[src/rtl/axis_pkg.sv]
// Shared definitions for the AXI4-Stream FIFO reader slice.
//   - data_bits(): stream data width in bits, derived from the byte count
//   - buf_state_e: occupancy encoding of the two-entry output buffer
//   - BEAT_CNT_W:  width of the packet beat counter used for tlast framing
package axis_pkg;

  localparam int unsigned BEAT_CNT_W = 16;

  typedef enum logic [1:0] {
    ST_EMPTY = 2'd0,
    ST_ONE   = 2'd1,
    ST_TWO   = 2'd2
  } buf_state_e;

  function automatic int unsigned data_bits(input int unsigned n_bytes);
    return 8 * n_bytes;
  endfunction

endpackage

[src/rtl/axis_skid_buffer.sv]
// Two-entry output buffer (main + skid) for the FIFO reader.
// Absorbs the FIFO read latency so a word already in flight always has a
// slot, even if the consumer stalls in the same cycle.
//
// Ports:
//   aclk, aresetn  clock, asynchronous active-low reset
//   in_valid       capture strobe (FIFO read data valid this cycle)
//   in_data        payload to capture ({keep, data})
//   out_ready      downstream ready
//   out_valid      main entry valid (registered)
//   out_data       main entry payload (registered)
//   held           number of buffered entries (0..2)
//
// state    | meaning
// ---------+------------------------------------------
// ST_EMPTY | nothing buffered
// ST_ONE   | main valid, skid free
// ST_TWO   | main and skid valid; skid drains into main on fire
module axis_skid_buffer
  import axis_pkg::*;
#(
  parameter int unsigned W = 36
) (
  input  logic         aclk,
  input  logic         aresetn,
  input  logic         in_valid,
  input  logic [W-1:0] in_data,
  input  logic         out_ready,
  output logic         out_valid,
  output logic [W-1:0] out_data,
  output logic [1:0]   held
);

  buf_state_e   state_q;
  logic [W-1:0] main_q;
  logic [W-1:0] skid_q;
  logic         main_v_q;
  logic         fire;

  assign fire      = main_v_q & out_ready;
  assign out_valid = main_v_q;
  assign out_data  = main_q;
  assign held      = {state_q == ST_TWO, state_q == ST_ONE};

  always_ff @(posedge aclk or negedge aresetn) begin
    if (!aresetn) begin
      state_q  <= ST_EMPTY;
      main_q   <= '0;
      skid_q   <= '0;
      main_v_q <= 1'b0;
    end else begin
      case (state_q)
        ST_EMPTY: begin
          if (in_valid) begin
            main_q   <= in_data;
            main_v_q <= 1'b1;
            state_q  <= ST_ONE;
          end
        end
        ST_ONE: begin
          if (in_valid && fire) begin
            main_q <= in_data;
          end else if (in_valid) begin
            skid_q  <= in_data;
            state_q <= ST_TWO;
          end else if (fire) begin
            main_v_q <= 1'b0;
            state_q  <= ST_EMPTY;
          end
        end
        ST_TWO: begin
          // Capture without fire cannot happen here: the read-issue rule in
          // the parent never lets a third word be in flight.
          if (fire) begin
            main_q <= skid_q;
            if (in_valid) begin
              skid_q <= in_data;
            end else begin
              state_q <= ST_ONE;
            end
          end
        end
        default: begin
          state_q  <= ST_EMPTY;
          main_v_q <= 1'b0;
        end
      endcase
    end
  end

endmodule

[src/rtl/axis_fifo_reader.sv]
// AXI4-Stream master draining a synchronous FIFO (one-cycle read latency).
// Issues pops only when the two-entry output buffer is guaranteed to have a
// slot for the word when it arrives, and sustains one beat per cycle while
// the consumer is ready.
//
// Optional feature macro: AXIS_TLAST_EN
//   defined   - 16-bit beat counter frames packets of PKT_LEN beats on tlast
//   undefined - m_axis_tlast tied low, no counter
//
// Ports:
//   aclk, aresetn   clock, asynchronous active-low reset
//   empty           FIFO empty flag
//   rd_data/rd_keep FIFO read data and byte strobes, valid a cycle after r_en
//   r_en            FIFO pop request (combinational)
//   m_axis_*        outbound stream (tdata, tkeep, tvalid, tlast, tready)
module axis_fifo_reader
  import axis_pkg::*;
#(
  parameter  int unsigned t_data_w  = 4,
  parameter  int unsigned PKT_LEN   = 16,
  localparam int unsigned DATA_BITS = data_bits(t_data_w)
) (
  input  logic                 aclk,
  input  logic                 aresetn,
  input  logic                 empty,
  input  logic [DATA_BITS-1:0] rd_data,
  input  logic [t_data_w-1:0]  rd_keep,
  output logic                 r_en,
  output logic [DATA_BITS-1:0] m_axis_tdata,
  output logic [t_data_w-1:0]  m_axis_tkeep,
  output logic                 m_axis_tvalid,
  output logic                 m_axis_tlast,
  input  logic                 m_axis_tready
);

  if (PKT_LEN < 1 || PKT_LEN > 65535) begin : g_pkt_len_bad
    $error("axis_fifo_reader: PKT_LEN must be in 1..65535");
  end

  localparam int unsigned PAY_W = DATA_BITS + t_data_w;

  logic             fire;
  logic             inflight;
  logic [1:0]       held;
  logic [2:0]       occ;
  logic [2:0]       limit;
  logic [PAY_W-1:0] buf_out;

  assign fire = m_axis_tvalid & m_axis_tready;

  // held + inflight - fire < 2, rearranged to avoid unsigned underflow.
  assign occ   = {1'b0, held} + {2'b00, inflight};
  assign limit = 3'd2 + {2'b00, fire};
  assign r_en  = aresetn & ~empty & (occ < limit);

  always_ff @(posedge aclk or negedge aresetn) begin
    if (!aresetn) begin
      inflight <= 1'b0;
    end else begin
      inflight <= r_en;
    end
  end

  axis_skid_buffer #(
    .W (PAY_W)
  ) u_buf (
    .aclk      (aclk),
    .aresetn   (aresetn),
    .in_valid  (inflight),
    .in_data   ({rd_keep, rd_data}),
    .out_ready (m_axis_tready),
    .out_valid (m_axis_tvalid),
    .out_data  (buf_out),
    .held      (held)
  );

  assign m_axis_tdata = buf_out[DATA_BITS-1:0];
  assign m_axis_tkeep = buf_out[PAY_W-1:DATA_BITS];

`ifdef AXIS_TLAST_EN
  localparam logic [BEAT_CNT_W-1:0] LAST_IDX = BEAT_CNT_W'(PKT_LEN - 1);

  logic [BEAT_CNT_W-1:0] beat_cnt_q;
  logic [BEAT_CNT_W-1:0] beat_cnt_nxt;
  logic                  main_valid_nxt;
  logic                  tlast_q;

  // The main entry always holds the next beat to fire, so its index is the
  // number of fires so far modulo PKT_LEN.
  always_comb begin
    beat_cnt_nxt = beat_cnt_q;
    if (fire) begin
      beat_cnt_nxt = (beat_cnt_q == LAST_IDX) ? '0 : beat_cnt_q + BEAT_CNT_W'(1);
    end
  end

  assign main_valid_nxt = inflight | held[1] | (m_axis_tvalid & ~m_axis_tready);

  always_ff @(posedge aclk or negedge aresetn) begin
    if (!aresetn) begin
      beat_cnt_q <= '0;
      tlast_q    <= 1'b0;
    end else begin
      beat_cnt_q <= beat_cnt_nxt;
      tlast_q    <= main_valid_nxt & (beat_cnt_nxt == LAST_IDX);
    end
  end

  assign m_axis_tlast = tlast_q;
`else
  assign m_axis_tlast = 1'b0;
`endif

endmodule
[config.mk]
export PLATFORM = ihp-sg13g2
export DESIGN_NAME = axis_fifo_reader
export DESIGN_NICKNAME = d
export VERILOG_FILES = /design/src/rtl/axis_pkg.sv /design/src/rtl/axis_skid_buffer.sv /design/src/rtl/axis_fifo_reader.sv
export SDC_FILE = /design/constraint.sdc
export NUM_CORES = 1
export LEC_CHECK = 0
export ABC_AREA = 1
export BUFFER_PORTS_ARGS = -buffer_cell sg13g2_buf_2
export CORE_MARGIN = 30
export CORE_UTILIZATION = 50
export CTS_CLUSTER_SIZE = 4
export DETAILED_ROUTE_END_ITERATION = 7
export PLACE_DENSITY = 0.74
export RECOVER_POWER = 100
export SETUP_SLACK_MARGIN = 0.3
export SYNTH_ARGS = -nofsm -noshare
export SYNTH_HDL_FRONTEND = slang
export SYNTH_SLANG_ARGS = --single-unit
[constraint.sdc]
create_clock -name aclk -period 1.3 [get_ports aclk]
set_input_delay 0.39 -clock aclk [delete_from_list [all_inputs] [get_ports aclk]]
set_output_delay 0.39 -clock aclk [all_outputs]
set_load 0.005 [all_outputs]
==> impl_metrics.py, run 1 <==
metrics = {
    "outcome": {
        "status": "complete, but fails checks",
        "violations": "max-fanout violations, negative setup slack",
    },
    "route": {
        "wl_metal4_microns": 607,
        "dr_wl_metal3_mm": 6.94,
        "initialDrtViolationCount": 205,
        "drtAntennaViolNets": 0,
        "vias": 3749,
        "drc_errors": 0,
        "wl_per_cell_microns": 25.0,
        "via_per_inst": 5.60,
        "wl_metal2_mm": 9.15,
        "wl_mm": 16.7,
        "first_pass_iters": 4,
    },
    "pwr": {
        "p_switching_mw": 2.98,
        "clkPwrFrac": 0.140,
        "internal_power_mw": 8.13,
        "cellPowerDensity_mw_per_mm2": 1110,
        "p_seq_frac": 0.459,
        "power_frac_comb": 0.401,
        "p_total_mw": 11.1,
        "p_leak_nw": 334,
        "vdd_drop_max_mv": 12.7,
        "p_sw_frac": 0.268,
    },
    "sta": {
        "relSlewSlack": 0.904,
        "slew_viol_final": 0,
        "fanout_violations": 1,
        "rsz0062_at_grt": "true",
        "fin_skew_ns": 0.0106,
        "fin_ws_ns": -0.0749,
        "finalCritPeriodShare": 1.06,
        "period_minus_slack_ns": 1.37,
        "finalHoldViolations": 0,
        "fmax_mhz": 727,
        "worst_pin_slew_ns": 0.241,
        "finalSetupViolations": 1,
        "hold_ws_ns": 0.220,
    },
    "synthesis": {
        "netlist_top_cells_count": "nand2_1 (258), dfrbpq_1 (76), nand3_1 (75), buf_8 (14), buf_1 (13)",
        "synth_cell_types": 19,
        "syn-cell-area_sq_mm": 0.00703,
        "postSynthAreaPerCell_sq_um": 15.0,
        "syn_inst": 468,
        "synth_ff_type": "dfrbpq_1",
        "ys_seq_area_frac": 0.530,
        "ys_seq_elements": 76,
        "yosys_warnings": 1,
        "syn_nets": 508,
        "synthTopCellsByArea": "dfrbpq_1 (53%), nand2_1 (27%), nand3_1 (9.7%), buf_8 (4.7%), buf_1 (1.3%)",
        "synth.top_cell.area_share": 0.530,
        "synth_most_common_cell": "nand2_1",
        "synth_area_leader_cell": "dfrbpq_1",
    },
    "setup_path": {
        "arrival_ns": 0.98,
        "crit_chain": "inv_4 -> nand2_2 -> nor2_2 -> nor2_2 -> a21oi_2 -> nor2_2 -> buf_2",
        "crit_top_cell": "nor2_2",
        "cp.required_ns": 0.91,
        "max_stage_delay_ns": 0.19,
        "cp-end-kind": "primary output",
        "worst_setup_path_start_kind": "flip-flop",
        "cpMaxStageDelayCell": "dfrbpq_2",
        "path_class": "reg2out",
        "crit_fanout": 4,
    },
    "global_routing": {
        "grt_pass1_wl_mm": 25.2,
        "antenna_found_initial": 0,
        "grt_max_degree": 17,
        "gr-total-overflow": 0,
        "grt_use_total": 0.0711,
        "grt_pass1_vias": 3745,
    },
    "die": {
        "die_w_microns": 179,
        "taps": 0,
        "die_h_microns": 179,
        "io-pin-count": 79,
        "initial_core_util": 0.508,
        "core_sq_mm": 0.0138,
        "die-area_sq_mm": 0.0319,
        "rows": 31,
    },
    "flow_run": {
        "cap_viol_max_count": 0,
    },
    "placed_design": {
        "gp_congestion": 0.508,
        "hpwlAfterDp_mm": 11.7,
        "port_buffers": 77,
    },
    "clock_tree": {
        "cts_inserted_buffers": 17,
        "cts_sinks": 76,
        "insertion_delay_ns": 0.34,
        "cts_tree": "done",
        "htreeDepth": 4,
        "cts_root_buf": "buf_4",
        "cts_buffer_depth": 2,
        "clk_pin_slew_ns": 0.03,
    },
    "layout": {
        "diodes": 0,
        "num-fill-cells": 608,
        "fin_nets": 707,
        "syn2layout_area_growth_pct": 42.6,
        "drive_gt1_frac": 0.357,
    },
    "min_path": {
        "hold_path_class": "in2reg",
    },
}
==> power groups by stage <==
stage	Sequential, mW	Clock (mW)	Combinational (mW)
final	5.10	1.55	4.46
after detailed placement	5.06	0	2.83
after CTS	5.06	1.58	4.11
after global placement	5.04	0	2.74
after global routing	5.17	1.67	4.88
after floorplan	5.00	0	2.05
==> per-stage QoR <==
step	cells	util	setup TNS (ns)	area, sq um	setup WS, ns
CTS	657	0.708	-0.0696	9790	-0.0696
finish	669	0.724	-0.0749	10000	-0.0749
global placement	586	0.577	0	7980	0.0468
global route	669	0.724	-0.184	10000	-0.184
detailed placement	587	0.577	-0.975	7990	-0.135
floorplan	468	-	0	7240	0.222
==> area by class of cell <==
type | instances | area, sq um | share of cell area
clock buffer | 17 | 392 | 0.0391
clock inverter | 4 | 21.8 | 0.00217
inverter | 5 | 41.7 | 0.00416
multi-input combinational | 353 | 2970 | 0.296
sequential | 76 | 3750 | 0.374
tie | 1 | 7.26 | 0.000724
timing repair buffer | 213 | 2840 | 0.283
==> repair_timing <==
item / in CTS / in global routing
endpoints found under the setup margin: 109 / 111
resized for setup: 121 / 19
setup buffers: 49 / 12
hold buffers: 0 / 0
endpoints found under the hold margin: 0 / 0
gates cloned: 0 / 0
pin swaps: 26 / 5
==> per-layer routing <==
layer	GRT usage	vias up	share of wire
Metal5	0	-	0
Metal4	0	0	0.036
Metal3	0.105	122	0.42
Metal2	0.189	1690	0.55
Metal1	-	1937	-
==> placed cells by master (no fill, tap or decap), drive strengths merged <==
master    n
xnor2     2
nor3      1
nand2   264
nand2b    1
buf     230
o21ai     1
dfrbpq   76
nor2b     1
inv       9
nand3    75
a21oi     1
tielo     1
nor2      7
==> logic make-up (layout without fill, tap and decap cells) <==
kind of cell           Yosys count  count (layout)  synth area share
XOR/XNOR                         2               2           0.00413
other                            1               1           0.00103
buffers and inverters           38             239            0.0769
AND/OR/NAND/NOR                349             349             0.386
flip-flops                      76              76             0.530
AO/OA/AOI/OAI                    2               2           0.00258
==> worst paths after layout <==
check	end	from	slack, ns	cells after the start
min reg2reg	u_buf.out_data[11]$_DFFE_PN0P_	u_buf.out_data[11]$_DFFE_PN0P_	0.29	2
max reg2reg	u_buf.out_data[9]$_DFFE_PN0P_	u_buf.state_q[1]$_DFFE_PN0P_	0.11	11
min	u_buf.skid_q[9]$_DFFE_PN0P_	rd_data[9]	0.22	3
min in group asynchronous	u_buf.skid_q[4]$_DFFE_PN0P_	aresetn	0.46	2
max in group asynchronous	u_buf.out_data[9]$_DFFE_PN0P_	aresetn	0.37	4
max	r_en	u_buf.state_q[1]$_DFFE_PN0P_	-0.07	7
==> critical path, delay by kind of cell, from the launching register on <==
family / cells / cell delay (ns)
flops: 1 / 0.19
buf+inv: 2 / 0.10
simple gates: 4 / 0.28
compound gates: 1 / 0.08
==> flip-flops by register name (all words and copies together), names as in the netlist <==
signal	cells
u_buf.state_q	2
inflight	1
u_buf.skid_q	36
u_buf.out_valid	1
u_buf.out_data	36
No activity file was read; power rests on OpenSTA's default activity.
==> run 2, diff against run 1 <==
--- a/config.mk
+++ b/config.mk
@@ -7,11 +7,13 @@
 export LEC_CHECK = 0
 export ABC_AREA = 1
 export BUFFER_PORTS_ARGS = -buffer_cell sg13g2_buf_2
+export CELL_PAD_IN_SITES_DETAIL_PLACEMENT = 0
+export CELL_PAD_IN_SITES_GLOBAL_PLACEMENT = 1
 export CORE_MARGIN = 30
-export CORE_UTILIZATION = 50
+export CORE_UTILIZATION = 30
 export CTS_CLUSTER_SIZE = 4
 export DETAILED_ROUTE_END_ITERATION = 7
-export PLACE_DENSITY = 0.74
+export PLACE_DENSITY = 0.59
 export RECOVER_POWER = 100
 export SETUP_SLACK_MARGIN = 0.3
 export SYNTH_ARGS = -nofsm -noshare
==> impl_metrics.py, run 2 (synthesized netlist as in run 1, its figures left out) <==
metrics = {
    "layout": {
        "syn2layout_area_growth_pct": 40.7,
        "layout_commonest_cell": "nand2_1",
        "layout_common_cells": "nand2_1 (225), buf_2 (84), nand3_1 (75)",
        "fin_nets": 680,
        "fin_util": 0.428,
        "diodes": 0,
        "drive_gt1_frac": 0.350,
        "final_area_sq_mm": 0.00989,
    },
    "route": {
        "initialDrtViolationCount": 86,
        "wl_per_cell_microns": 27.1,
        "wl_mm": 17.4,
        "vias": 3434,
        "drtAntennaViolNets": 0,
        "first_pass_iters": 4,
        "drc_errors": 0,
        "via_per_inst": 5.35,
    },
    "outcome": {
        "status": "complete, but fails checks",
        "violations": "max-fanout violations, negative setup slack",
    },
    "clock_tree": {
        "cts_inserted_buffers": 17,
        "htreeDepth": 4,
        "insertion_delay_ns": 0.30,
        "clk_pin_slew_ns": 0.03,
        "cts_root_buf": "buf_8",
        "cts_tree": "done",
        "postCtsHoldBufs": 0,
        "cts_buffer_depth": 2,
        "cts_sinks": 76,
    },
    "global_routing": {
        "antenna_found_initial": 0,
        "gr-usage-metal3": 0.0838,
        "grt_max_degree": 17,
        "gr-total-overflow": 0,
        "grt_busiest_layer": "Metal2",
        "grt_pass1_wl_mm": 26.4,
        "use_metal4": 0,
        "grt_pass1_vias": 3751,
        "use_metal2": 0.131,
        "grt_use_total": 0.0524,
    },
    "sta": {
        "fin_ws_ns": -0.0399,
        "relSlewSlack": 0.917,
        "fin_skew_ns": 0.0122,
        "fmax_mhz": 746,
        "slew_viol_final": 0,
        "finalCritPeriodShare": 1.03,
        "fanout_violations": 1,
        "finalSetupViolations": 1,
        "rsz0062_at_grt": "true",
        "worst_pin_slew_ns": 0.207,
        "period_minus_slack_ns": 1.34,
        "finalHoldViolations": 0,
    },
    "pwr": {
        "p_switching_mw": 2.96,
        "clkPwrFrac": 0.224,
        "power_frac_comb": 0.343,
        "p_sw_frac": 0.250,
        "p_seq_frac": 0.433,
        "internal_power_mw": 8.85,
        "cellPowerDensity_mw_per_mm2": 1190,
        "vdd_drop_max_mv": 30.5,
        "p_leak_nw": 889,
    },
    "setup_path": {
        "crit_fanout": 4,
        "r2r_start": "u_buf.state_q[0]$_DFFE_PN0P_",
        "cp.required_ns": 0.91,
        "path_class": "reg2out",
        "cp-end-kind": "primary output",
        "worst_setup_path_start_kind": "flip-flop",
        "arrival_ns": 0.95,
        "critPathLaunch": "u_buf.state_q[1]$_DFFE_PN0P_",
    },
    "min_path": {
        "hold_path_class": "in2reg",
        "hp-start": "rd_data[20]",
    },
    "die": {
        "die_h_microns": 213,
        "rows": 40,
        "taps": 0,
        "initial_core_util": 0.305,
        "die_w_microns": 213,
        "die-area_sq_mm": 0.0454,
        "io-pin-count": 79,
        "core_sq_mm": 0.0231,
    },
    "placed_design": {
        "port_buffers": 77,
        "place_ws_ns": 0.00247,
        "place_area_sq_mm": 0.00801,
        "gp_congestion": 0.507,
        "hpwlAfterDp_mm": 13.1,
    },
    "flow_run": {
        "cap_viol_max_count": 0,
    },
}
[run 2: final cells by class]
type                       instances  area [sq um]
fill                            1488         13200
sequential                        76          3760
multi-input combinational        353          2890
timing repair buffer             186          2420
clock buffer                      17           749
inverter                           5          41.7
clock inverter                     4          21.8
tie                                1          7.26
[run 2: repair_timing]
action / in CTS / in global routing
gates cloned: 0 / 0
setup buffers: 29 / 18
pin swaps: 22 / 15
resized for setup: 69 / 35
setup endpoints to repair: 74 / 103
[run 2: per-stage QoR]
step	std cells	hold slack (ns)	TNS, ns	power [mW]
after floorplan	468	0.272	0	7.05
after global placement	574	0.275	0	8.00
after detailed placement	574	0.278	0	8.05
after CTS	624	0.229	-0.0624	11.5
after global routing	642	0.226	-0.121	12.5
final	642	0.255	-0.0399	11.8
[run 2: path summary, 6_finish.rpt]
| path | end | slack, ns | cells past startpoint |
|---|---|---|---|
| worst min-delay path | u_buf.skid_q[20]$_DFFE_PN0P_ | 0.26 | 3 |
| worst max register to register | u_buf.out_data[6]$_DFFE_PN0P_ | 0.13 | 13 |
| worst max-delay path | r_en | -0.04 | 7 |
| worst min register to register | u_buf.out_data[1]$_DFFE_PN0P_ | 0.28 | 2 |
| min in group asynchronous | u_buf.out_data[5]$_DFFE_PN0P_ | 0.57 | 2 |
| max in group asynchronous | u_buf.skid_q[4]$_DFFE_PN0P_ | 0.27 | 4 |
[run 2: routing by layer]
metal	routed length (microns)	part of all wire
Metal2	9530	0.55
Metal4	145	0.0083
Metal3	7700	0.44
Metal5	0	0
[run 2: power by group through the flow]
stage	Sequential, mW	Clock [mW]	Combinational, mW
finish	5.12	2.64	4.05
global route	5.20	2.78	4.52
CTS	5.06	2.70	3.76
detailed placement	5.07	0	2.98
global placement	5.06	0	2.94
floorplan	5.00	0	2.05
[run 2: worst max-delay path: stages (launching register included)]
cell and delay (ns):
dfrbpq_2 0.20, inv_4 0.03, nand2_2 0.07, nor2_2 0.09
nor2_2 0.05, a21oi_2 0.08, nor2_2 0.05, buf_2 0.08
==> run 3, diff against run 2 <==
--- a/config.mk
+++ b/config.mk
@@ -10,10 +10,11 @@
 export CELL_PAD_IN_SITES_DETAIL_PLACEMENT = 0
 export CELL_PAD_IN_SITES_GLOBAL_PLACEMENT = 1
 export CORE_MARGIN = 30
-export CORE_UTILIZATION = 30
+export CORE_UTILIZATION = 43
 export CTS_CLUSTER_SIZE = 4
 export DETAILED_ROUTE_END_ITERATION = 7
-export PLACE_DENSITY = 0.59
+export GPL_TIMING_DRIVEN = 0
+export PLACE_DENSITY = 0.81
 export RECOVER_POWER = 100
 export SETUP_SLACK_MARGIN = 0.3
 export SYNTH_ARGS = -nofsm -noshare
==> impl_metrics.py, run 3 (synthesized netlist as in run 1, its figures left out) <==
metrics = {
    "layout": {
        "drive_gt1_frac": 0.375,
        "fin_util": 0.659,
        "syn2layout_area_growth_pct": 48.7,
        "diodes": 0,
        "layout_common_cells": "nand2_1 (165), buf_1 (101), nand2_2 (99)",
        "layout_commonest_cell": "nand2_1",
        "fin_nets": 718,
    },
    "placed_design": {
        "hpwlAfterDp_mm": 12.7,
        "gp_congestion": 0.512,
        "port_buffers": 77,
    },
    "clock_tree": {
        "cts_root_buf": "buf_4",
        "clk_pin_slew_ns": 0.04,
        "cts_buffer_depth": 2,
        "htreeDepth": 4,
        "postCtsHoldBufs": 0,
        "cts_tree": "done",
        "insertion_delay_ns": 0.33,
        "cts_inserted_buffers": 17,
        "cts_sinks": 76,
    },
    "route": {
        "drc_errors": 0,
        "via_per_inst": 5.41,
        "wl_per_cell_microns": 25.3,
        "wl_mm": 17.2,
        "drtAntennaViolNets": 0,
        "first_pass_iters": 4,
        "initialDrtViolationCount": 149,
        "vias": 3682,
    },
    "sta": {
        "worst_pin_slew_ns": 0.240,
        "finalSetupViolations": 31,
        "finalHoldViolations": 0,
        "period_minus_slack_ns": 1.45,
        "fin_ws_ns": -0.150,
        "finalCritPeriodShare": 1.12,
        "rsz0062_at_grt": "true",
        "relSlewSlack": 0.904,
        "hold_ws_ns": 0.220,
        "fanout_violations": 1,
        "fin_skew_ns": 0.00460,
        "slew_viol_final": 0,
        "fmax_mhz": 690,
    },
    "global_routing": {
        "use_metal4": 0,
        "use_metal2": 0.166,
        "gr-total-overflow": 0,
        "antenna_found_initial": 0,
        "grt_max_degree": 17,
        "grt_pass1_vias": 3898,
        "grt_pass1_wl_mm": 26.3,
        "grt_busiest_layer": "Metal2",
        "grt_use_total": 0.0657,
        "gr-usage-metal3": 0.104,
    },
    "setup_path": {
        "path_class": "reg2out",
        "crit_top_cell": "nor2_2",
        "arrival_ns": 1.06,
        "cpMaxStageDelayCell": "dfrbpq_2",
        "crit_fanout": 2,
        "cp.required_ns": 0.91,
        "max_stage_delay_ns": 0.20,
        "cp-end-kind": "primary output",
        "worst_setup_path_start_kind": "flip-flop",
        "crit_chain": "inv_4 -> nand2_2 -> inv_2 -> buf_8 -> buf_16 -> nor2_2 -> a21oi_2 -> nor2_2 -> buf_2",
    },
    "pwr": {
        "vdd_drop_max_mv": 18.7,
        "p_leak_nw": 429,
        "cellPowerDensity_mw_per_mm2": 1170,
    },
    "min_path": {
        "hold_path_class": "in2reg",
    },
    "flow_run": {
        "cap_viol_max_count": 0,
    },
    "die": {
        "initial_core_util": 0.443,
        "taps": 0,
        "rows": 33,
        "die_w_microns": 188,
        "core_sq_mm": 0.0159,
        "die_h_microns": 188,
        "io-pin-count": 79,
        "die-area_sq_mm": 0.0353,
    },
    "outcome": {
        "violations": "max-fanout violations, negative setup slack",
        "status": "complete, but fails checks",
    },
}
## run 3: changes by cell type in the layout (fill, tap and decap cells not counted), sizes merged
cell,previous run,this run
buf,203,241
## run 3: metal layers
metal	up-vias	routed length (microns)
Metal2	1659	9580
Metal1	1965	-
Metal5	-	0
Metal3	58	7320
Metal4	0	311
## run 3: final timing paths
kind,depth (start not counted),start,to,slack [ns]
max in group asynchronous,4,aresetn,u_buf.out_data[4]$_DFFE_PN0P_,0.26
max,9,u_buf.state_q[0]$_DFFE_PN0P_,r_en,-0.15
min reg2reg,2,u_buf.out_data[11]$_DFFE_PN0P_,u_buf.out_data[11]$_DFFE_PN0P_,0.28
max reg2reg,13,u_buf.out_valid$_DFFE_PN0P_,u_buf.skid_q[17]$_DFFE_PN0P_,-0.11
min,3,rd_data[28],u_buf.skid_q[28]$_DFFE_PN0P_,0.22
min in group asynchronous,2,aresetn,u_buf.skid_q[1]$_DFFE_PN0P_,0.46
## run 3: where the power goes
group	switching [mW]	internal, mW
clock	0.622	0.936
combinational	2.28	3.31
sequential	0.349	4.69
total	3.25	8.93
## run 3: per-stage QoR
stage	TNS [ns]	worst slack (ns)	area, sq um	instances	power, mW
2_1_floorplan	0	0.222	7240	468	7.05
4_1_cts	-0.149	-0.149	10000	668	11.6
3_5_place_dp	-38.87	-0.748	8260	590	8.36
5_1_grt	-6.17	-0.239	10500	680	12.9
3_3_place_gp	-23.00	-0.744	7940	545	8.06
6_report	-2.59	-0.150	10500	680	12.2
## run 3: worst max-delay path: cells and delay by family, from the launching register on
family,cells,cell delay [ns]
compound gates,1,0.04
flops,1,0.20
simple gates,3,0.17
buf+inv,5,0.31
## run 3: area by class of cell
class | instances | area, sq um
Sequential cell | 76 | 3730
Fill cell | 822 | 5410
Buffer | 33 | 691
Timing Repair Buffer | 191 | 2460
Inverter | 5 | 36.3
Multi-Input combinational cell | 353 | 3120
Clock buffer | 17 | 392
Tie cell | 1 | 7.26
Clock inverter | 4 | 21.8
## run 3: repair_timing
item | 4_1_cts | 5_1_grt
pin swaps | 11 | 10
setup buffers | 57 | 12
gates resized for setup | 160 | 65
setup endpoints to repair | 119 | 111
gates cloned | 0 | 0
